This run uses the ASAP7 PDK with modified .lib files. The gates' delay, capacitance and power values were changed, so the results differ from those of the original ASAP7. The other PDK files (.lef, .gds, wire RC) are unchanged.

`src/rtl/fetch_unit_pkg.sv`:
```
// Shared types and constants for the instruction fetch stage.
package fetch_unit_pkg;

  localparam int ADDR_WIDTH = 32;
  localparam int INST_WIDTH = 32;

  // Distance between consecutive sequential fetch addresses.
  localparam logic [ADDR_WIDTH-1:0] PC_STEP = 32'd4;

  // The fetch FSM either waits to issue a request or waits on memctrl.
  typedef enum logic {
    FETCH_IDLE = 1'b0,
    FETCH_WAIT = 1'b1
  } fetch_state_e;

  // One queue entry: the fetched word tagged with the PC it came from.
  typedef struct packed {
    logic [ADDR_WIDTH-1:0] pc;
    logic [INST_WIDTH-1:0] instr;
  } fetch_entry_t;

  // Sequential successor of a PC; wraps modulo 2^32.
  function automatic logic [ADDR_WIDTH-1:0] next_pc(input logic [ADDR_WIDTH-1:0] pc);
    return pc + PC_STEP;
  endfunction

endpackage

```
`src/rtl/fetch_unit_queue.sv`:
```
// Circular instruction queue holding {pc, instr} pairs between fetch and decode.
// Clear has priority over push/pop; en gates every state change.
module fetch_queue
  import fetch_unit_pkg::*;
#(
  parameter int DEPTH    = 4,
  parameter int ADDR_LEN = 2
) (
  input  logic         clk_in,
  input  logic         rst_in,
  input  logic         en_in,
  input  logic         clear_in,
  input  logic         push_in,
  input  fetch_entry_t push_data_in,
  input  logic         pop_in,
  output logic         full_out,
  output logic         empty_out,
  output fetch_entry_t head_out
);

  localparam logic [ADDR_LEN:0]   DEPTH_CNT = (ADDR_LEN+1)'(DEPTH);
  localparam logic [ADDR_LEN-1:0] PTR_ONE   = ADDR_LEN'(1);
  localparam logic [ADDR_LEN:0]   CNT_ONE   = (ADDR_LEN+1)'(1);

  fetch_entry_t          mem_q [DEPTH];
  fetch_entry_t          mem_d [DEPTH];
  logic [ADDR_LEN-1:0]   head_q, head_d;
  logic [ADDR_LEN-1:0]   tail_q, tail_d;
  logic [ADDR_LEN:0]     count_q, count_d;
  logic                  pop_ok;
  logic                  push_ok;

  assign full_out  = (count_q == DEPTH_CNT);
  assign empty_out = (count_q == '0);
  assign head_out  = empty_out ? '0 : mem_q[head_q];

  // A pop needs data; a push needs room, which a simultaneous pop provides.
  assign pop_ok  = pop_in && !empty_out;
  assign push_ok = push_in && (!full_out || pop_ok);

  // Next-state pointers, occupancy and storage.
  always_comb begin
    head_d  = head_q;
    tail_d  = tail_q;
    count_d = count_q;
    mem_d   = mem_q;
    if (en_in) begin
      if (clear_in) begin
        head_d  = '0;
        tail_d  = '0;
        count_d = '0;
      end else begin
        if (push_ok) begin
          mem_d[tail_q] = push_data_in;
          tail_d        = tail_q + PTR_ONE;
        end
        if (pop_ok) begin
          head_d = head_q + PTR_ONE;
        end
        case ({push_ok, pop_ok})
          2'b10:   count_d = count_q + CNT_ONE;
          2'b01:   count_d = count_q - CNT_ONE;
          default: count_d = count_q;
        endcase
      end
    end
  end

  // Queue registers.
  always_ff @(posedge clk_in or negedge rst_in) begin
    if (!rst_in) begin
      head_q  <= '0;
      tail_q  <= '0;
      count_q <= '0;
      mem_q   <= '{default: '0};
    end else begin
      head_q  <= head_d;
      tail_q  <= tail_d;
      count_q <= count_d;
      mem_q   <= mem_d;
    end
  end

endmodule

```
`src/rtl/fetch_unit.sv`:
```
// Instruction fetch stage: owns the PC, issues one-word requests to memctrl,
// queues returned words with their PCs and hands them to decode.
module fetch_unit
  import fetch_unit_pkg::*;
#(
  parameter int                    QUEUE_DEPTH    = 4,
  parameter int                    QUEUE_ADDR_LEN = 2,
  parameter logic [ADDR_WIDTH-1:0] RESET_PC       = 32'h0
) (
  input  logic                  clk_in,
  input  logic                  rst_in,
  input  logic                  rdy_in,
  output logic                  if_read_or_not,
  output logic [ADDR_WIDTH-1:0] intru_addr,
  input  logic                  if_load_done,
  input  logic [INST_WIDTH-1:0] mem_ctrl_instru_to_if,
  output logic                  if_valid,
  output logic [INST_WIDTH-1:0] if_instr,
  output logic [ADDR_WIDTH-1:0] if_pc,
  input  logic                  dec_ready,
  input  logic                  jump_flag,
  input  logic [ADDR_WIDTH-1:0] jump_target
);

  fetch_state_e          state_q, state_d;
  logic [ADDR_WIDTH-1:0] fetch_pc_q, fetch_pc_d;
  logic                  req_q, req_d;
  logic [ADDR_WIDTH-1:0] addr_q, addr_d;
  logic                  push;
  logic                  clear;
  logic                  pop;
  logic                  queue_full;
  logic                  queue_empty;
  fetch_entry_t          push_entry;
  fetch_entry_t          head_entry;

  assign if_read_or_not = req_q;
  assign intru_addr     = addr_q;
  assign if_valid       = !queue_empty;
  assign if_instr       = head_entry.instr;
  assign if_pc          = head_entry.pc;
  assign pop            = if_valid && dec_ready;
  assign push_entry     = '{pc: fetch_pc_q, instr: mem_ctrl_instru_to_if};

  // Fetch FSM: a flush overrides everything; otherwise issue when there is room,
  // then hold the request until memctrl returns the word. Returning to IDLE after
  // each completion gives the gap cycle in which a stale done is ignored.
  always_comb begin
    state_d    = state_q;
    fetch_pc_d = fetch_pc_q;
    req_d      = req_q;
    addr_d     = addr_q;
    push       = 1'b0;
    clear      = 1'b0;
    if (rdy_in) begin
      if (jump_flag) begin
        clear      = 1'b1;
        fetch_pc_d = jump_target;
        state_d    = FETCH_IDLE;
        req_d      = 1'b0;
      end else begin
        case (state_q)
          FETCH_IDLE: begin
            if (!queue_full) begin
              req_d   = 1'b1;
              addr_d  = fetch_pc_q;
              state_d = FETCH_WAIT;
            end else begin
              req_d = 1'b0;
            end
          end
          FETCH_WAIT: begin
            if (if_load_done) begin
              push       = 1'b1;
              fetch_pc_d = next_pc(fetch_pc_q);
              req_d      = 1'b0;
              state_d    = FETCH_IDLE;
            end
          end
          default: begin
            state_d = FETCH_IDLE;
            req_d   = 1'b0;
          end
        endcase
      end
    end
  end

  // FSM, PC and memctrl request registers.
  always_ff @(posedge clk_in or negedge rst_in) begin
    if (!rst_in) begin
      state_q    <= FETCH_IDLE;
      fetch_pc_q <= RESET_PC;
      req_q      <= 1'b0;
      addr_q     <= '0;
    end else begin
      state_q    <= state_d;
      fetch_pc_q <= fetch_pc_d;
      req_q      <= req_d;
      addr_q     <= addr_d;
    end
  end

  fetch_queue #(
    .DEPTH    (QUEUE_DEPTH),
    .ADDR_LEN (QUEUE_ADDR_LEN)
  ) u_queue (
    .clk_in       (clk_in),
    .rst_in       (rst_in),
    .en_in        (rdy_in),
    .clear_in     (clear),
    .push_in      (push),
    .push_data_in (push_entry),
    .pop_in       (pop),
    .full_out     (queue_full),
    .empty_out    (queue_empty),
    .head_out     (head_entry)
  );

endmodule

```
`config.mk`:
```
export PLATFORM = asap7
export DESIGN_NAME = fetch_unit
export DESIGN_NICKNAME = d
export VERILOG_FILES = /design/src/rtl/fetch_unit_pkg.sv /design/src/rtl/fetch_unit_queue.sv /design/src/rtl/fetch_unit.sv
export SDC_FILE = /design/constraint.sdc
export NUM_CORES = 1
export LEC_CHECK = 0
export BC_NLDM_LIB_FILES = /design/modified/asap7sc7p5t_AO_RVT_FF_nldm_211120.lib /design/modified/asap7sc7p5t_INVBUF_RVT_FF_nldm_220122.lib /design/modified/asap7sc7p5t_OA_RVT_FF_nldm_211120.lib /design/modified/asap7sc7p5t_SIMPLE_RVT_FF_nldm_211120.lib /design/modified/asap7sc7p5t_SEQ_RVT_FF_nldm_220123.lib
export BUFFER_PORTS_ARGS = -buffer_cell BUFx3_ASAP7_75t_R
export CORE_MARGIN = 2
export CORE_UTILIZATION = 55
export CORNER = BC
export DETAILED_ROUTE_END_ITERATION = 12
export PLACE_DENSITY = 0.79
export SLEW_MARGIN = 10
export SYNTH_ARGS = -nofsm -noshare
export SYNTH_HDL_FRONTEND = slang
export SYNTH_SLANG_ARGS = --single-unit
```
`constraint.sdc`:
```
# times in ps, capacitances in fF
create_clock -name clk_in -period 206 [get_ports clk_in]
set_input_delay 20.6 -clock clk_in [delete_from_list [all_inputs] [get_ports clk_in]]
set_output_delay 20.6 -clock clk_in [all_outputs]
set_load 5 [all_outputs]
```
`asap7_excerpts/config.mk`:
```
# From asap7/config.mk (excerpt)
# The design's config.mk overrides what is set with ?=.
export DONT_USE_CELLS          = *x1p*_ASAP7* *xp*_ASAP7*
export DONT_USE_CELLS          += SDF* ICG*
export MIN_ROUTING_LAYER       ?= M2
export MIN_CLK_ROUTING_LAYER   ?= M4
export MAX_ROUTING_LAYER       ?= M7
```
`asap7_excerpts/tech.lef`:
```
# From asap7/lef/asap7_tech_1x_201209.lef (excerpt)
LAYER M1
  TYPE ROUTING ;
  DIRECTION VERTICAL ;
  PITCH 0.036 ;
  WIDTH 0.018 ;
END M1
LAYER M2
  TYPE ROUTING ;
  DIRECTION HORIZONTAL ;
  WIDTH 0.018 ;
  PITCH 0.045 0.036 ;
END M2
LAYER M3
  TYPE ROUTING ;
  DIRECTION VERTICAL ;
  PITCH 0.036 ;
  WIDTH 0.018 ;
END M3
LAYER M4
  TYPE ROUTING ;
  DIRECTION HORIZONTAL ;
  PITCH 0.048 ;
  WIDTH 0.024 ;
END M4
LAYER M5
  TYPE ROUTING ;
  DIRECTION VERTICAL ;
  PITCH 0.048 ;
  WIDTH 0.024 ;
END M5
LAYER M6
  TYPE ROUTING ;
  DIRECTION HORIZONTAL ;
  PITCH 0.064 ;
  WIDTH 0.032 ;
END M6
LAYER M7
  TYPE ROUTING ;
  DIRECTION VERTICAL ;
  PITCH 0.064 ;
  WIDTH 0.032 ;
  TYPE ROUTING ;
  DIRECTION VERTICAL ;
END M7
# From asap7/lef/asap7sc7p5t_28_R_1x_220121a.lef (excerpt)
SITE asap7sc7p5t
  CLASS CORE ;
  SIZE 0.054 BY 0.270 ;
END asap7sc7p5t
```
`asap7_excerpts/setRC.tcl`:
```
# From asap7/setRC.tcl (excerpt)
# kohm/um and fF/um, for estimates until the routed wires are extracted.
set_layer_rc -layer M2 -resistance 4.62311E-02 -capacitance 1.84542E-01
set_layer_rc -layer M3 -resistance 3.63251E-02 -capacitance 1.53955E-01
set_layer_rc -layer M4 -resistance 2.03083E-02 -capacitance 1.89434E-01
set_layer_rc -layer M5 -resistance 1.93005E-02 -capacitance 1.71593E-01
set_layer_rc -layer M6 -resistance 1.18619E-02 -capacitance 1.76146E-01
set_layer_rc -layer M7 -resistance 1.25311E-02 -capacitance 1.47030E-01
set_wire_rc -signal -resistance 3.23151E-02 -capacitance 1.73323E-01
set_wire_rc -clock -resistance 5.13971E-02 -capacitance 1.44549E-01
```
`asap7_excerpts/modified/cells.lib`:
```
/* modified .lib: these are not the original PDK's values */
/* Excerpt of the modified library that the flow read. It holds, for a selection of cell families,
   the type with the most instances after synthesis (run 1). It also covers part of the worst setup
   path after layout (run 1). Delay tables are given for some arcs of that path, cut to the rows and
   columns near its slews and loads. Of an arc's conditions, only those that set its delay on the
   path are kept. The other tables are samples, cut to their first index points. Units and nominal
   conditions, the same in each file, are given once. Everything else is left out. */
/* /design/modified/asap7sc7p5t_AO_RVT_FF_nldm_211120.lib (modified) */
library (asap7sc7p5t_AO_RVT_FF_nldm_211120) {
  delay_model : table_lookup;
  capacitive_load_unit (1,ff);
  leakage_power_unit : "1pW";
  time_unit : "1ps";
  voltage_unit : "1V";
  nom_voltage : 0.77;
  lu_table_template (delay_template_7x7_x1) {
    variable_1 : input_net_transition;
    variable_2 : total_output_net_capacitance;
  }
  cell (AO21x1_ASAP7_75t_R) {
    area : 0.08748;
    leakage_power () {
      value : 39.3672;
    }
    pin (Y) {
      direction : output;
      function : "(A1 * A2) + (B)";
      timing () {
        related_pin : "A1";
        timing_sense : positive_unate;
        timing_type : combinational;
        cell_rise (delay_template_7x7_x1) {
          index_1 ("5, 10, 20");
          index_2 ("0.72, 1.44");
          values ( \
            "10.3366, 12.2435", \
            "11.0726, 12.9826", \
            "12.2912, 14.2362" \
          );
        }
      }
    }
    pin (A1) {
      direction : input;
      capacitance : 0.78121;
    }
    pin (A2) {
      direction : input;
      capacitance : 0.799058;
    }
    pin (B) {
      direction : input;
      capacitance : 0.799423;
    }
  }
}
/* /design/modified/asap7sc7p5t_INVBUF_RVT_FF_nldm_220122.lib (modified) */
library (asap7sc7p5t_INVBUF_RVT_FF_nldm_211120) {
  lu_table_template (delay_template_7x7_x1) {
    variable_1 : input_net_transition;
    variable_2 : total_output_net_capacitance;
  }
  cell (BUFx2_ASAP7_75t_R) {
    area : 0.0729;
    leakage_power () {
      value : 45.2289;
    }
    pin (Y) {
      direction : output;
      function : "A";
    }
    pin (A) {
      direction : input;
      capacitance : 0.82517;
    }
  }
  cell (BUFx3_ASAP7_75t_R) {
    area : 0.08748;
    pin (Y) {
      direction : output;
      function : "A";
      timing () {
        related_pin : "A";
        timing_sense : positive_unate;
        timing_type : combinational;
        cell_fall (delay_template_7x7_x1) {
          index_1 ("20, 40");
          index_2 ("5.76, 11.52, 23.04");
          values ( \
            "13.9894, 17.1655, 23.1601", \
            "17.1789, 20.4176, 26.4405" \
          );
        }
      }
    }
    pin (A) {
      direction : input;
      capacitance : 0.991724;
    }
  }
  cell (INVx1_ASAP7_75t_R) {
    area : 0.04374;
    leakage_power () {
      value : 28.0499;
    }
    pin (Y) {
      direction : output;
      function : "!A";
      timing () {
        related_pin : "A";
        timing_sense : negative_unate;
        timing_type : combinational;
        cell_rise (delay_template_7x7_x1) {
          index_1 ("5, 10");
          index_2 ("0.72, 1.44, 2.88");
          values ( \
            "5.19954, 7.1766, 11.048", \
            "6.6792, 8.86013, 12.7141" \
          );
        }
      }
    }
    pin (A) {
      direction : input;
      capacitance : 0.806785;
    }
  }
}
/* /design/modified/asap7sc7p5t_OA_RVT_FF_nldm_211120.lib (modified) */
library (asap7sc7p5t_OA_RVT_FF_nldm_211120) {
  lu_table_template (delay_template_7x7_x1) {
    variable_1 : input_net_transition;
    variable_2 : total_output_net_capacitance;
  }
  power_lut_template (power_template_7x7_x1) {
    variable_1 : input_transition_time;
    variable_2 : total_output_net_capacitance;
  }
  cell (OA21x2_ASAP7_75t_R) {
    area : 0.10206;
    leakage_power () {
      value : 92.3465;
    }
    pin (Y) {
      direction : output;
      function : "(A1 * B) + (A2 * B)";
      timing () {
        related_pin : "B";
        timing_sense : positive_unate;
        timing_type : combinational;
        when : "(A1 * !A2)";
        cell_rise (delay_template_7x7_x1) {
          index_1 ("80, 160, 320");
          index_2 ("1.44, 2.88");
          values ( \
            "28.802, 31.7865", \
            "34.7761, 37.9518", \
            "42.018, 45.5459" \
          );
        }
      }
      internal_power () {
        related_pin : "B";
        when : "(!A1 * A2)";
        rise_power (power_template_7x7_x1) {
          index_1 ("5, 10, 20");
          index_2 ("1.44, 2.88");
          values ( \
            "0.311751, 0.326178", \
            "0.30328, 0.316749", \
            "0.296451, 0.30609" \
          );
        }
      }
    }
    pin (A1) {
      direction : input;
      capacitance : 0.803864;
    }
    pin (A2) {
      direction : input;
      capacitance : 0.843037;
    }
    pin (B) {
      direction : input;
      capacitance : 0.827217;
    }
  }
}
/* /design/modified/asap7sc7p5t_SIMPLE_RVT_FF_nldm_211120.lib (modified) */
library (asap7sc7p5t_SIMPLE_RVT_FF_nldm_250407) {
  lu_table_template (delay_template_7x7) {
    variable_1 : input_net_transition;
    variable_2 : total_output_net_capacitance;
  }
  power_lut_template (power_template_7x7) {
    variable_1 : input_transition_time;
    variable_2 : total_output_net_capacitance;
  }
  cell (AND3x1_ASAP7_75t_R) {
    area : 0.08748;
    cell_leakage_power : 45.7824;
    leakage_power () {
      value : 45.7824;
    }
    pin (Y) {
      direction : output;
      function : "(A * B * C)";
      timing () {
        related_pin : "A";
        timing_sense : positive_unate;
        timing_type : combinational;
        cell_rise (delay_template_7x7) {
          index_1 ("5, 10");
          index_2 ("0.72, 1.44");
          values ( \
            "13.4689, 15.6579", \
            "14.5427, 16.7195" \
          );
        }
      }
    }
    pin (A) {
      direction : input;
      capacitance : 0.738254;
    }
    pin (B) {
      direction : input;
      capacitance : 0.692065;
    }
    pin (C) {
      direction : input;
      capacitance : 0.729321;
    }
  }
  cell (NAND2x1_ASAP7_75t_R) {
    area : 0.08748;
    cell_leakage_power : 50.3857;
    leakage_power () {
      value : 50.3857;
    }
    pin (Y) {
      direction : output;
      function : "(!A) + (!B)";
      internal_power () {
        related_pin : "B";
        rise_power (power_template_7x7) {
          index_1 ("5, 10");
          index_2 ("0.72, 1.44, 2.88");
          values ( \
            "0.33151, 0.362447, 0.390755", \
            "0.302356, 0.329198, 0.360419" \
          );
        }
      }
    }
    pin (A) {
      direction : input;
      capacitance : 1.42425;
    }
    pin (B) {
      direction : input;
      capacitance : 1.42633;
    }
  }
  cell (NAND3x2_ASAP7_75t_R) {
    area : 0.2916;
    pin (Y) {
      direction : output;
      function : "(!A) + (!B) + (!C)";
      timing () {
        related_pin : "C";
        timing_sense : negative_unate;
        timing_type : combinational;
        cell_rise (delay_template_7x7) {
          index_1 ("10, 20");
          index_2 ("2.88, 5.76, 11.52");
          values ( \
            "15.7981, 20.1555, 28.6235", \
            "19.4484, 23.8322, 32.3159" \
          );
        }
      }
    }
    pin (A) {
      direction : input;
      capacitance : 3.81625;
    }
    pin (B) {
      direction : input;
      capacitance : 3.72364;
    }
    pin (C) {
      direction : input;
      capacitance : 3.45484;
    }
  }
  cell (NOR2x1_ASAP7_75t_R) {
    area : 0.08748;
    cell_leakage_power : 42.2031;
    leakage_power () {
      value : 42.2031;
    }
    pin (Y) {
      direction : output;
      function : "(!A * !B)";
      timing () {
        related_pin : "A";
        timing_sense : negative_unate;
        timing_type : combinational;
        cell_rise (delay_template_7x7) {
          index_1 ("5, 10");
          index_2 ("0.72, 1.44");
          values ( \
            "6.10934, 7.81028", \
            "7.20671, 8.96194" \
          );
        }
      }
    }
    pin (A) {
      direction : input;
      capacitance : 1.39448;
    }
    pin (B) {
      direction : input;
      capacitance : 1.41336;
    }
  }
  cell (OR3x1_ASAP7_75t_R) {
    area : 0.08748;
    cell_leakage_power : 43.684;
    leakage_power () {
      value : 43.684;
    }
    pin (Y) {
      direction : output;
      function : "(A) + (B) + (C)";
      timing () {
        related_pin : "A";
        timing_sense : positive_unate;
        timing_type : combinational;
        cell_rise (delay_template_7x7) {
          index_1 ("5, 10");
          index_2 ("0.72, 1.44, 2.88");
          values ( \
            "8.58756, 10.3768, 13.7306", \
            "9.79729, 11.5888, 14.949" \
          );
        }
      }
    }
    pin (A) {
      direction : input;
      capacitance : 0.719065;
    }
    pin (B) {
      direction : input;
      capacitance : 0.674506;
    }
    pin (C) {
      direction : input;
      capacitance : 0.710895;
    }
  }
  cell (TIEHIx1_ASAP7_75t_R) {
    area : 0.04374;
    cell_leakage_power : 0.570798;
    leakage_power () {
      value : 0.570798;
    }
    pin (H) {
      direction : output;
      function : "1";
    }
  }
  cell (XNOR2x2_ASAP7_75t_R) {
    area : 0.16038;
    cell_leakage_power : 103.425;
    leakage_power () {
      value : 103.425;
    }
    pin (Y) {
      direction : output;
      function : "(A * B) + (!A * !B)";
      timing () {
        related_pin : "A";
        timing_sense : non_unate;
        timing_type : combinational;
        cell_rise (delay_template_7x7) {
          index_1 ("5, 10, 20");
          index_2 ("1.44, 2.88");
          values ( \
            "20.5279, 22.7727", \
            "21.6718, 23.9219", \
            "23.6738, 25.921" \
          );
        }
      }
    }
    pin (A) {
      direction : input;
      capacitance : 1.3528;
    }
    pin (B) {
      direction : input;
      capacitance : 1.26792;
    }
  }
}
/* /design/modified/asap7sc7p5t_SEQ_RVT_FF_nldm_220123.lib (modified) */
library (asap7sc7p5t_SEQ_RVT_FF_nldm_220123) {
  lu_table_template (delay_template_7x7) {
    variable_1 : input_net_transition;
    variable_2 : total_output_net_capacitance;
  }
  power_lut_template (passive_power_template_7x1) {
    variable_1 : input_transition_time;
  }
  cell (DFFASRHQNx1_ASAP7_75t_R) {
    area : 0.37908;
    leakage_power () {
      value : 93.4288;
    }
    pin (QN) {
      direction : output;
      function : "IQN";
      timing () {
        related_pin : "CLK";
        timing_sense : non_unate;
        timing_type : rising_edge;
        cell_fall (delay_template_7x7) {
          index_1 ("5, 10, 20");
          index_2 ("1.44, 2.88");
          values ( \
            "40.0363, 46.289", \
            "41.5581, 47.8116", \
            "44.3262, 50.5881" \
          );
        }
      }
    }
    pin (CLK) {
      direction : input;
      capacitance : 0.608814;
      internal_power () {
        when : "(!D * !RESETN * !SETN * !QN)";
        rise_power (passive_power_template_7x1) {
          index_1 ("5, 10, 20");
          values ( \
            "0.37464, 0.369219, 0.363969" \
          );
        }
      }
    }
    pin (D) {
      direction : input;
      capacitance : 0.754349;
    }
    pin (RESETN) {
      direction : input;
      capacitance : 0.97152;
    }
    pin (SETN) {
      direction : input;
      capacitance : 1.409;
    }
    ff (IQN,IQNN) {
      clear : "!SETN";
      clocked_on : "CLK";
      next_state : "!D";
      preset : "!RESETN";
    }
  }
}
```
# results with the modified .lib
# Yosys cells after proc, flatten, opt, wreduce, memory -nomap -nowiden
# Index checks and enable logic that the tools add are counted.
# W data, S select, Z words.
[totals]
output_inout_bits = 98
elab_cells = 82
ff_bits = 329
in_bits = 70
[classes]
eq_ne = 4
n_reduce_logical = 20
n_bitwise = 6
add_sub_neg = 5
n_mux = 29
order_cmp = 3
[ops]
columns = ["operator", "n"]
rows = [
  ["$bwmux W256", 1],
  ["$mux W64", 4],
  ["$bmux W64 S2", 1],
  ["$demux W64 S2", 1],
  ["$mux W32", 3],
  ["$add A32 B3 Y32 const B", 1],
  ["$mux W1", 11],
  ["$mux W2", 4],
  ["$reduce_and A2 Y1", 4],
  ["$reduce_bool A2 Y1", 4],
  ["$ge A3 B3 Y1 const B", 2],
  ["$not A2 Y3", 2],
  ["$pmux W3 S2", 1],
  ["$reduce_and A3 Y1", 2],
  ["$add A2 B1 Y2 const B", 2],
  ["$logic_and A1 B1 Y1", 4],
  ["$not A1 Y1", 4],
  ["$pmux W1 S2", 2],
  ["$reduce_and A4 Y1", 1],
  ["$add A3 B1 Y3 const B", 1],
  ["$eq A3 B3 Y1 const B", 1],
  ["$logic_not A3 Y1", 1],
  ["$lt A3 B1 Y1 const B", 1],
  ["$mux W3", 1],
  ["7 further kinds", 8],
]

# Longest topological paths before layout
# Gate-level depths: netlist (run 1).
[depth]
word_depth = 9
depth_mapped = 10
ltp_nobuf = 6

# Modules after synthesis
# From an unflattened synthesis (run 1), not the netlist that was laid out.
[unflattened]
cells_unflattened = 1799
area_unflattened_um2 = 253.532
[by_module_without_submodules]
columns = ["module", "seq_area_each_um2", "area_per_inst_um2", "cells_each", "n_inst"]
rows = [
  ["fetch_queue", 99.698, 199.527, 1393, 1],
  ["fetch_unit", 25.019, 54.004, 406, 1],
]

# Least setup slack after synthesis (run 1)
# No wires, ideal clock.
[synth_path]
kind = "register to register"
from = "reg u_queue.count_q[0]"
to = "reg u_queue.mem_q[48] (netlist name)"
path_stages_with_launch = 9
path_buffers = 2
arrival_time_ps = 222.6
slack_ps = -31.2
period_less_slack_ps = 237.2
setup_time_ps = 14.6
t_required_ps = 191.4
path_cell_list = "DFFASRHQNx1 > INVx2 > OR3x2 > OA211x2 > BUFx3 > AND2x2 > BUFx2 > NAND2x1 > OA21x2"
[synth_via]
elab_chain_cells = 7
elab_cells_between_ends = 9
classes_between = "1 x eq/ne; 8 x reduce/logical"
[synth_rtl]
columns = ["element", "line_no", "rtl"]
rows = [
  ["start, declared", "fetch_unit_queue.sv:29", "logic [ADDR_LEN:0] count_q, count_d;"],
  ["start signal, assigned", "fetch_unit_queue.sv:79", "count_q <= count_d;"],
  ["$logic_not A3 Y1", "fetch_unit_queue.sv:34", "assign empty_out = (count_q == '0);"],
  ["$logic_not A1 Y1", "fetch_unit_queue.sv:38, fetch_unit.sv:39", ""],
  ["$logic_and A1 B1 Y1", "fetch_unit.sv:42", "assign pop = if_valid && dec_ready;"],
  ["$logic_and A1 B1 Y1", "fetch_unit_queue.sv:38", "assign pop_ok = pop_in && !empty_out;"],
  ["$logic_or A1 B1 Y1 (*)", "fetch_unit_queue.sv:39", "assign push_ok = push_in && (!full_out || pop_ok);"],
  ["$logic_and A1 B1 Y1 (*)", "fetch_unit_queue.sv:39", ""],
  ["$reduce_and A3 Y1 (no source line) (*)", "-", ""],
  ["end signal, assigned", "fetch_unit_queue.sv:80", "mem_q <= mem_d;"],
  ["end, declared", "fetch_unit_queue.sv:25", "fetch_entry_t mem_q [DEPTH];"],
]
# Every way passes the cells marked *; elsewhere a longest branch is shown, timed or not.
# A chain may end at the register's enable or synchronous reset.

# Worst setup path in the final report (run 1)
[layout_path]
from = "reg u_queue.count_q[1]"
to = "out if_instr[26]"
[layout_via]
elab_chain_cells = 2
[layout_rtl]
columns = ["element", "line_no", "rtl"]
rows = [
  ["$logic_not A3 Y1", "fetch_unit_queue.sv:34", ""],
  ["$mux W64", "fetch_unit_queue.sv:35", "assign head_out = empty_out ? '0 : mem_q[head_q];"],
  ["end, declared", "fetch_unit.sv:18", "output logic [INST_WIDTH-1:0] if_instr,"],
]
# Every way passes these cells.

# The excerpt's cells in the synthesized netlist (run 1)
[synth_cells_by_type]
columns = ["cell", "n", "total_area_um2"]
rows = [
  ["DFFASRHQNx1", 329, 124.717],
  ["NAND2x1", 239, 20.908],
  ["OA21x2", 202, 20.616],
  ["INVx1", 195, 8.529],
  ["AO21x1", 179, 15.659],
  ["BUFx2", 147, 10.716],
  ["AND3x1", 111, 9.710],
  ["NOR2x1", 73, 6.386],
  ["OR3x1", 26, 2.274],
  ["BUFx3", 10, 0.875],
  ["XNOR2x2", 2, 0.321],
  ["TIEHIx1", 1, 0.044],
  ["types not in the excerpt (22)", 279, 32.951],
  ["total", 1793, 253.707],
]

# Cell delays on the worst setup path of the routed design (run 1)
# With extracted wires. A load is pins plus wire; the timer also models wire resistance, so a delay can differ from the table's value at that load.
[layout_path_start]
kind = "register to output"
launch_clock_arrival_ps = 46.7
[layout_arcs]
columns = ["cell", "pins", "edges", "wire_delay_in_ps", "in_slew_ps", "fanout", "load_fF", "cell_delay_ps", "t_out_ps"]
rows = [
  ["DFFASRHQNx1", "CLK -> QN", "rise -> fall", 0.0, 11.9, 2, 2.22, 45.4, 92.1],
  ["BUFx3", "A -> Y", "fall -> fall", 0.1, 23.6, 4, 6.26, 14.4, 106.7],
  ["NAND3x2", "C -> Y", "fall -> rise", 0.9, 10.2, 3, 4.28, 17.9, 125.5],
  ["BUFx10", "A -> Y", "rise -> rise", 0.3, 24.5, 66, 74.12, 17.6, 143.3],
  ["OA21x2", "B -> Y", "rise -> rise", 32.2, 102.4, 1, 1.49, 30.5, 206.0],
  ["BUFx3", "A -> Y", "rise -> rise", 0.2, 11.7, 1, 5.39, 11.2, 217.4],
]
[layout_capture]
arrival_time_ps = 218.3
t_required_ps = 185.4
slack_ps = -32.9

# results with the modified .lib
==> metrics.cfg, run 1 <==
[outcome]
run_status=complete, but fails checks
violations=setup timing

[critical_path]
critical_path_peak_fanout=66
crit_path_end_kind=primary output
slowest_delay_ps=45
start_kind=flop
critical_path.most_common_cell=BUFx3_ASAP7_75t_R
crit_type=flop to primary output
worst_ep_arrival_time_ps=218
cpMaxStageDelayCell=DFFASRHQNx1_ASAP7_75t_R
cp_data_required_time_ps=185
cp_cell_sequence=BUFx3, NAND3x2, BUFx10, OA21x2, BUFx3

[cells_and_area]
num_antenna_cells=0
postLayoutCoreUtil_pct=74.4
area_growth_pct=32.1
finalNonFillerCells=2729
final_net_count=2633
share_of_post_route_cells_with_drive_strength_above_1_pct=42.5

[route]
via_per_inst=7.51
wl_m2_um=2060
number_of_nets_with_antenna_violations_after_routing=0
drt-total-wl_um=6590
m3_length_um=3420
detail_route.wl_per_cell_um=2.42
drcViolationCount=0
drtIter0Drc=496
detailed_routing_iteration_count_for_the_pre_antenna_repair_pass=4
detailroute.wirelength.m4_um=1010
route.vias.total=20500

[cts]
htree_levels=1
clock_sinks=329
cts_tree=done
cts_inserted_buffers=16
clockRootBuffer=BUFx8_ASAP7_75t_R
cts_max_path_buffers=3
insertion_delay_ps=48
cts.reportedPaths.clkPinSlew_ps=19

[global_route]
grt_use_total_pct=11.3
gr-max-usage-layer=M2
grt_overflow=0
use_m3_pct=24.0
gr-usage-m2_pct=26.7
globalRoutem4Util_pct=2.82
grt_first_pass_wirelength_um=9730
maximum_number_of_pins_on_one_net_before_global_route_repair=68
first_global_vias=17900

[sta]
timing.slew.headroom_pct=47.6
skew_ps=6.75
hold_violations=0
max_freq_mhz=4190
period_minus_slack_ps=239
finalSetupTns_ps=-1968
rsz_0062_raised_after_global_routing=true
setup_slack_after_layout_ps=-32.9
endpoints_failing_setup=173
final.period_utilization_pct=116
worstMarginPinSlew_ps=168
finalMaxSlewViolations=0

[synthesis]
synth-warning-count=1
syn-cell-area_um2=254
number_of_synthesized_register_bits=329
async_flop_share_pct=100
syn_avg_cell_area_um2=0.141
post-synth-top-area-fraction_pct=49.2
synthMostInstantiatedCell=DFFASRHQNx1_ASAP7_75t_R
synthDominantAreaCellType=DFFASRHQNx1_ASAP7_75t_R
netlist-cell-type-count=34
synthCells=1793
synth.top_cells.by_area=DFFASRHQNx1_ASAP7_75t_R, NAND2x1_ASAP7_75t_R, OA21x2_ASAP7_75t_R, OA211x2_ASAP7_75t_R, AO21x1_ASAP7_75t_R
synth_seq_area_share_pct=49.2
yosys-top-cells-count=DFFASRHQNx1_ASAP7_75t_R, NAND2x1_ASAP7_75t_R, OA21x2_ASAP7_75t_R, INVx1_ASAP7_75t_R, AO21x1_ASAP7_75t_R
synth_flop_cell=DFFASRHQNx1_ASAP7_75t_R

[floorplan]
die_width_um=25.5
die_area_um2=649
rows=78
initial_core_utilization_pct=56.3
top_level_ports=168
core-area_um2=450
fp.dieH_um=25.5

[placement]
pre_cts_slack_ps=-3.47
placedCellCount=2424
gp_routability_congestion=0.579
port_buffers=167
detailedPlacementHpwl_um=4080

[power_and_ir_drop]
total_power_w=0.0131
ratio_of_total_power_to_cell_area_mw_per_mm2=39100
total_leakage_power_nw=126
worst_vdd_ir_uv=25100

[job]
max_cap_viol_count=0

[hold_path]
hold_path.class=primary input to flop

## per-stage QoR
step	cell area [um2]	hold WS (ps)
6_report	335	2.31
5_1_grt	335	0.734
4_1_cts	323	0.434
3_5_place_dp	296	30.0
3_3_place_gp	296	30.3
2_1_floorplan	277	3.87
## state kept, by name, summed over array words and instances (netlist names)
signal	count
u_queue.head_q	2
u_queue.tail_q	2
u_queue.mem_q	256
intru_addr	32
if_read_or_not	1
u_queue.count_q	3
fetch_pc_q	32
state_q	1
## layer usage
metal  vias up  share of wire (%)
M7           -                  0
M6           0                  0
M5           0                1.5
M4         117                 15
M3        1824                 52
M2       11300                 31
M1        7208                  -
## layout make-up
class,count,area (um2)
Sequential cell,329,125
Multi-Input combinational cell,1106,115
Fill cell,1969,115
Timing Repair Buffer,585,60.7
Tie cell,329,14.4
Inverter,196,8.63
Clock buffer,24,6.44
Tap cell,156,4.55
Clock inverter,4,0.496
## repair_timing
item / 4_1_cts / 5_1_grt
pin swaps: 80 / 69
cloned: 9 / 16
resized for setup: 66 / 121
endpoints found under the setup margin: 112 / 196
setup buffers: 20 / 64
hold buffers: 191 / 1
endpoints found under the hold margin: 227 / 1
## logic make-up (layout without fill, tap and decap cells)
kind of cell           count (synthesis)  in the layout  share of synthesized area [%]
XOR/XNOR                               2              2                          0.126
buffers and inverters                357            809                           8.18
AO/OA/AOI/OAI                        608            608                           25.0
AND/OR/NAND/NOR                      496            496                           17.5
other                                  1            329                         0.0172
flip-flops                           329            329                           49.2
## layout by cell type, fill, tap and decap left out, types with 64 or more instances in the layout
cell / n
AND3x1_ASAP7_75t_R: 110
AO21x1_ASAP7_75t_R: 179
BUFx2_ASAP7_75t_R: 174
BUFx3_ASAP7_75t_R: 291
BUFx6f_ASAP7_75t_R: 65
DFFASRHQNx1_ASAP7_75t_R: 329
INVx1_ASAP7_75t_R: 195
NAND2x1_ASAP7_75t_R: 177
NAND2x2_ASAP7_75t_R: 64
OA211x2_ASAP7_75t_R: 137
OA21x2_ASAP7_75t_R: 202
TIEHIx1_ASAP7_75t_R: 329
## power breakdown
part | leakage, nW | switching (W) | internal (W)
sequential | 18.3 | 0.000726 | 0.00322
combinational | 104 | 0.00315 | 0.00381
clock | 3.48 | 0.00101 | 0.00119
total | 126 | 0.00488 | 0.00823
## worst paths after layout
check,start,end,slack [ps],depth (start not counted)
hold reg to reg,u_queue.mem_q[224],u_queue.mem_q[224],40,1
min in group asynchronous,rst_in,u_queue.mem_q[125],11,5
max in group asynchronous,rst_in,u_queue.mem_q[71],116,6
hold / removal,mem_ctrl_instru_to_if[2],u_queue.mem_q[130],2,5
setup / recovery,u_queue.count_q[1],if_instr[26],-33,5
setup reg to reg,state_q,u_queue.mem_q[184],-11,9
## critical path: cells and delay by family (launching register included)
family / cells / cell delay, ps
AO/OA/AOI/OAI: 1 / 31
buffers and inverters: 3 / 43
flip-flops: 1 / 45
AND/OR/NAND/NOR: 1 / 18
(Power assumes the default switching activity.)
==> run 2: changes to the inputs <==
ABC_AREA = 1   (was not set)
PLACE_DENSITY = 0.89   (was 0.79)
SKIP_LAST_GASP = 1   (was not set)
# results with the modified .lib
==> run 2 against run 1 <==
- the run ends with hold timing, setup timing unresolved
- cell count shrank 1.8%
- cell area shrank 6.1%
- sequential share of layout area grew 2.4 points
- non-clock buffer count shrank 44
- first-iteration DRC count grew 20%
- combinational power shrank 7.2%
- clock-buffer cell count grew 18
- critical path depth is the same
- sequential power grew 11%
- fmax grew 6.9%
- die area shrank 1.8%
- worst setup slack gained 15 ps
- largest cell class unchanged
==> metrics.cfg, run 2 <==
[synthesis]
synth.top_cells.by_area=DFFASRHQNx1_ASAP7_75t_R, AO21x1_ASAP7_75t_R, NOR2x1_ASAP7_75t_R, AOI21x1_ASAP7_75t_R, NAND2x1_ASAP7_75t_R
syn-cell-area_um2=248  ; -2.1%
post-synth-top-area-fraction_pct=50.2  ; +1.1 points
synth_seq_area_share_pct=50.2  ; +1.1 points
async_flop_share_pct=100  ; unchanged
synthDominantAreaCellType=DFFASRHQNx1_ASAP7_75t_R
yosys-top-cells-count=AO21x1_ASAP7_75t_R, DFFASRHQNx1_ASAP7_75t_R, NOR2x1_ASAP7_75t_R, NAND2x1_ASAP7_75t_R, INVx1_ASAP7_75t_R
synth-warning-count=1  ; unchanged
syn_avg_cell_area_um2=0.144  ; +1.7%
netlist-cell-type-count=27  ; -21%
synth_flop_cell=DFFASRHQNx1_ASAP7_75t_R
number_of_synthesized_register_bits=329  ; unchanged
synthMostInstantiatedCell=AO21x1_ASAP7_75t_R
synthCells=1726  ; -3.7%

[power_and_ir_drop]
total_leakage_power_nw=97.4  ; -23%
ratio_of_total_power_to_cell_area_mw_per_mm2=41500  ; +6.1%
power.internal_w=0.00790  ; -4.0%
switching_share_pct=39.5  ; +2.3 points
switchingPower_w=0.00516  ; +5.7%
share_seq_of_total_power_pct=33.7  ; +3.6 points
worst_vdd_ir_uv=24800  ; -1.4%
relative_contribution_of_the_clock_network_to_total_power_pct=16.8  ; about the same
pwr-share-comb_pct=49.6  ; -3.5 points

[critical_path]
worst_ep_arrival_time_ps=203  ; -15 ps
rr_endpoint=u_queue.mem_q[84]
ff2ff_path_depth=10  ; +1
cp_data_required_time_ps=185  ; about the same
r2r_slack_ps=2  ; +13 ps
cpMaxStageDelayCell=DFFASRHQNx1_ASAP7_75t_R
start_kind=flop
crit_path_end_kind=primary output
path_buf_inv=3  ; unchanged
critical_path_peak_fanout=26  ; -61%
crit_type=flop to primary output
critical_path.most_common_cell=BUFx3_ASAP7_75t_R
crit-reg2reg-launch=u_queue.count_q[2]
slowest_delay_ps=45  ; about the same
critical_path.top_delay_family=flip-flops
cp_cell_sequence=BUFx3, AND3x4, BUFx12, AOI21x1, BUFx3

[sta]
final.period_utilization_pct=108  ; -7.5 points
finalMaxSlewViolations=0  ; unchanged
period_minus_slack_ps=224  ; -15.4 ps
worstMarginPinSlew_ps=147  ; -20.8 ps
hold_violations=3  ; +3
endpoints_failing_setup=64  ; -63%
timing.slew.headroom_pct=54.1  ; +6.5 points
rsz_0062_raised_after_global_routing=true
setup_slack_after_layout_ps=-17.5  ; +15.4 ps
finalHoldWorstSlack_ps=-0.823  ; -3.13 ps
max_freq_mhz=4470  ; +6.9%
skew_ps=5.58  ; -1.16 ps

[global_route]
gr-usage-m2_pct=25.6  ; -1.2 points
use_m3_pct=24.3  ; +0.25 points
grt_first_pass_wirelength_um=9610  ; -1.3%
maximum_number_of_pins_on_one_net_before_global_route_repair=51  ; -25%
globalRoutem4Util_pct=2.91  ; +0.089 points
grt_use_total_pct=11.2  ; -0.074 points
grt_overflow=0  ; unchanged
first_global_vias=18100  ; +0.69%
gr-max-usage-layer=M2

[floorplan]
core-area_um2=446  ; -1.0%
initial_core_utilization_pct=55.7  ; -0.63 points
die_area_um2=638  ; -1.8%
top_level_ports=168  ; unchanged
die_width_um=25.2  ; -0.89%
rows=78  ; unchanged
fp.dieH_um=25.2  ; -0.89%

[route]
drtIter0Drc=597  ; +20%
via_per_inst=7.25  ; -3.5%
route.vias.total=19400  ; -5.2%
wl_m2_um=1910  ; -7.5%
m3_length_um=3260  ; -4.7%
drcViolationCount=0  ; unchanged
drt-total-wl_um=6270  ; -5.0%
detail_route.wl_per_cell_um=2.34  ; -3.3%
detailroute.wirelength.m4_um=957  ; -5.2%
number_of_nets_with_antenna_violations_after_routing=0  ; unchanged
detailed_routing_iteration_count_for_the_pre_antenna_repair_pass=4  ; unchanged

[cells_and_area]
share_of_post_route_cells_with_drive_strength_above_1_pct=28.4  ; -14 points
flip_flop_count_of_the_largest_register_after_layout=256  ; unchanged
num_antenna_cells=0  ; unchanged
layout.filler_cells=1857  ; -5.7%
layout_commonest_cell=AO21x1_ASAP7_75t_R
max_flop_register=u_queue.mem_q
layout.cells.most_common_list=AO21x1_ASAP7_75t_R, DFFASRHQNx1_ASAP7_75t_R, TIEHIx1_ASAP7_75t_R
final_net_count=2573  ; -2.3%
postLayoutCoreUtil_pct=70.6  ; -3.8 points
area_growth_pct=26.7

[cts]
insertion_delay_ps=55  ; +7 ps
clock_sinks=329  ; unchanged
clockRootBuffer=BUFx4_ASAP7_75t_R
htree_levels=1  ; unchanged
cts_inserted_buffers=30  ; +14
cts_max_path_buffers=3  ; unchanged
cts.reportedPaths.clkPinSlew_ps=11  ; -9 ps
cts_tree=done

[placement]
port_buffers=167  ; unchanged
gp_routability_congestion=0.576  ; -0.52%
detailedPlacementHpwl_um=3890  ; -4.8%

[hold_path]
hold_path.class=primary input to async pin

[outcome]
run_status=complete, but fails checks
violations=hold timing, setup timing

[job]
max_cap_viol_count=0  ; unchanged

==> run 2: cells by family (layout without fill, tap and decap cells) <==
group	after synthesis	count (layout)	share of synthesized area, %
AO/OA/AOI/OAI	729	729	27.7
AND/OR/NAND/NOR	450	450	16.0
flip-flops	329	329	50.2
buffers and inverters	214	685	5.91
XOR/XNOR	3	3	0.194
other	1	329	0.0176
==> run 2: layout make-up <==
| type | count | area (um2) | area share [%] |
|---|---|---|---|
| Sequential cell | 329 | 125 | 39.6 |
| Multi-Input combinational cell | 1182 | 110 | 34.8 |
| Timing Repair Buffer | 541 | 49.4 | 15.7 |
| Tie cell | 329 | 14.4 | 4.57 |
| Clock buffer | 42 | 6.93 | 2.20 |
| Tap cell | 156 | 4.55 | 1.45 |
| Inverter | 89 | 4.10 | 1.30 |
| Clock inverter | 12 | 0.919 | 0.292 |
| Timing Repair inverter | 1 | 0.0875 | 0.0278 |
==> run 2: worst max path at each step <==
stage | startpoint | end | depth (start not counted)
final | u_queue.count_q[2] | if_pc[15] | 5
after global routing | u_queue.head_q[1] | if_pc[29] | 6
after CTS | u_queue.head_q[1] | if_pc[31] | 6
after detailed placement | state_q | u_queue.mem_q[73] | 8
after global placement | state_q | u_queue.mem_q[89] | 8
after floorplan | u_queue.count_q[2] | u_queue.mem_q[75] | 8
==> run 2: timing repair <==
item,CTS,global route
endpoints found under the setup margin,65,172
hold buffers,256,1
setup buffers,5,14
gates cloned,7,8
gates resized for setup,43,29
pin swaps,2,23
endpoints found under the hold margin,281,1
==> run 2: worst reg2reg max path: cells and delay by family, from the launching register on <==
kind            cells  stage delay [ps]
simple gates        4               67
buf+inv             4               45
flops               1               45
compound gates      2               30
==> run 2: per-stage QoR <==
stage          worst slack, ps  total power [W]  setup TNS, ps  instance area, um2  cells
6_report                 -17.5           0.0131           -551                 315   2681
3_3_place_gp              11.0           0.0102              0                 281   2336
3_5_place_dp              8.04           0.0103              0                 281   2336
5_1_grt                  -19.7           0.0134           -959                 315   2681
2_1_floorplan             3.25          0.00856              0                 263   2054
4_1_cts                  -11.0           0.0129           -440                 310   2658
==> run 2: power groups by stage <==
stage / Combinational [W] / Sequential (W) / Clock (W)
global route: 0.00669 / 0.00443 / 0.00226
CTS: 0.00628 / 0.00438 / 0.00219
finish: 0.00647 / 0.00439 / 0.00219
floorplan: 0.00418 / 0.00439 / 0
global placement: 0.00579 / 0.00442 / 0
detailed placement: 0.00584 / 0.00444 / 0
==> run 2: routing by layer <==
layer / vias up / part of all wire (%)
M1: 6974 / -
M6: 0 / 0.032
M2: 10500 / 30
M4: 178 / 15
M7: - / 0
M3: 1754 / 52
M5: 2 / 2.2
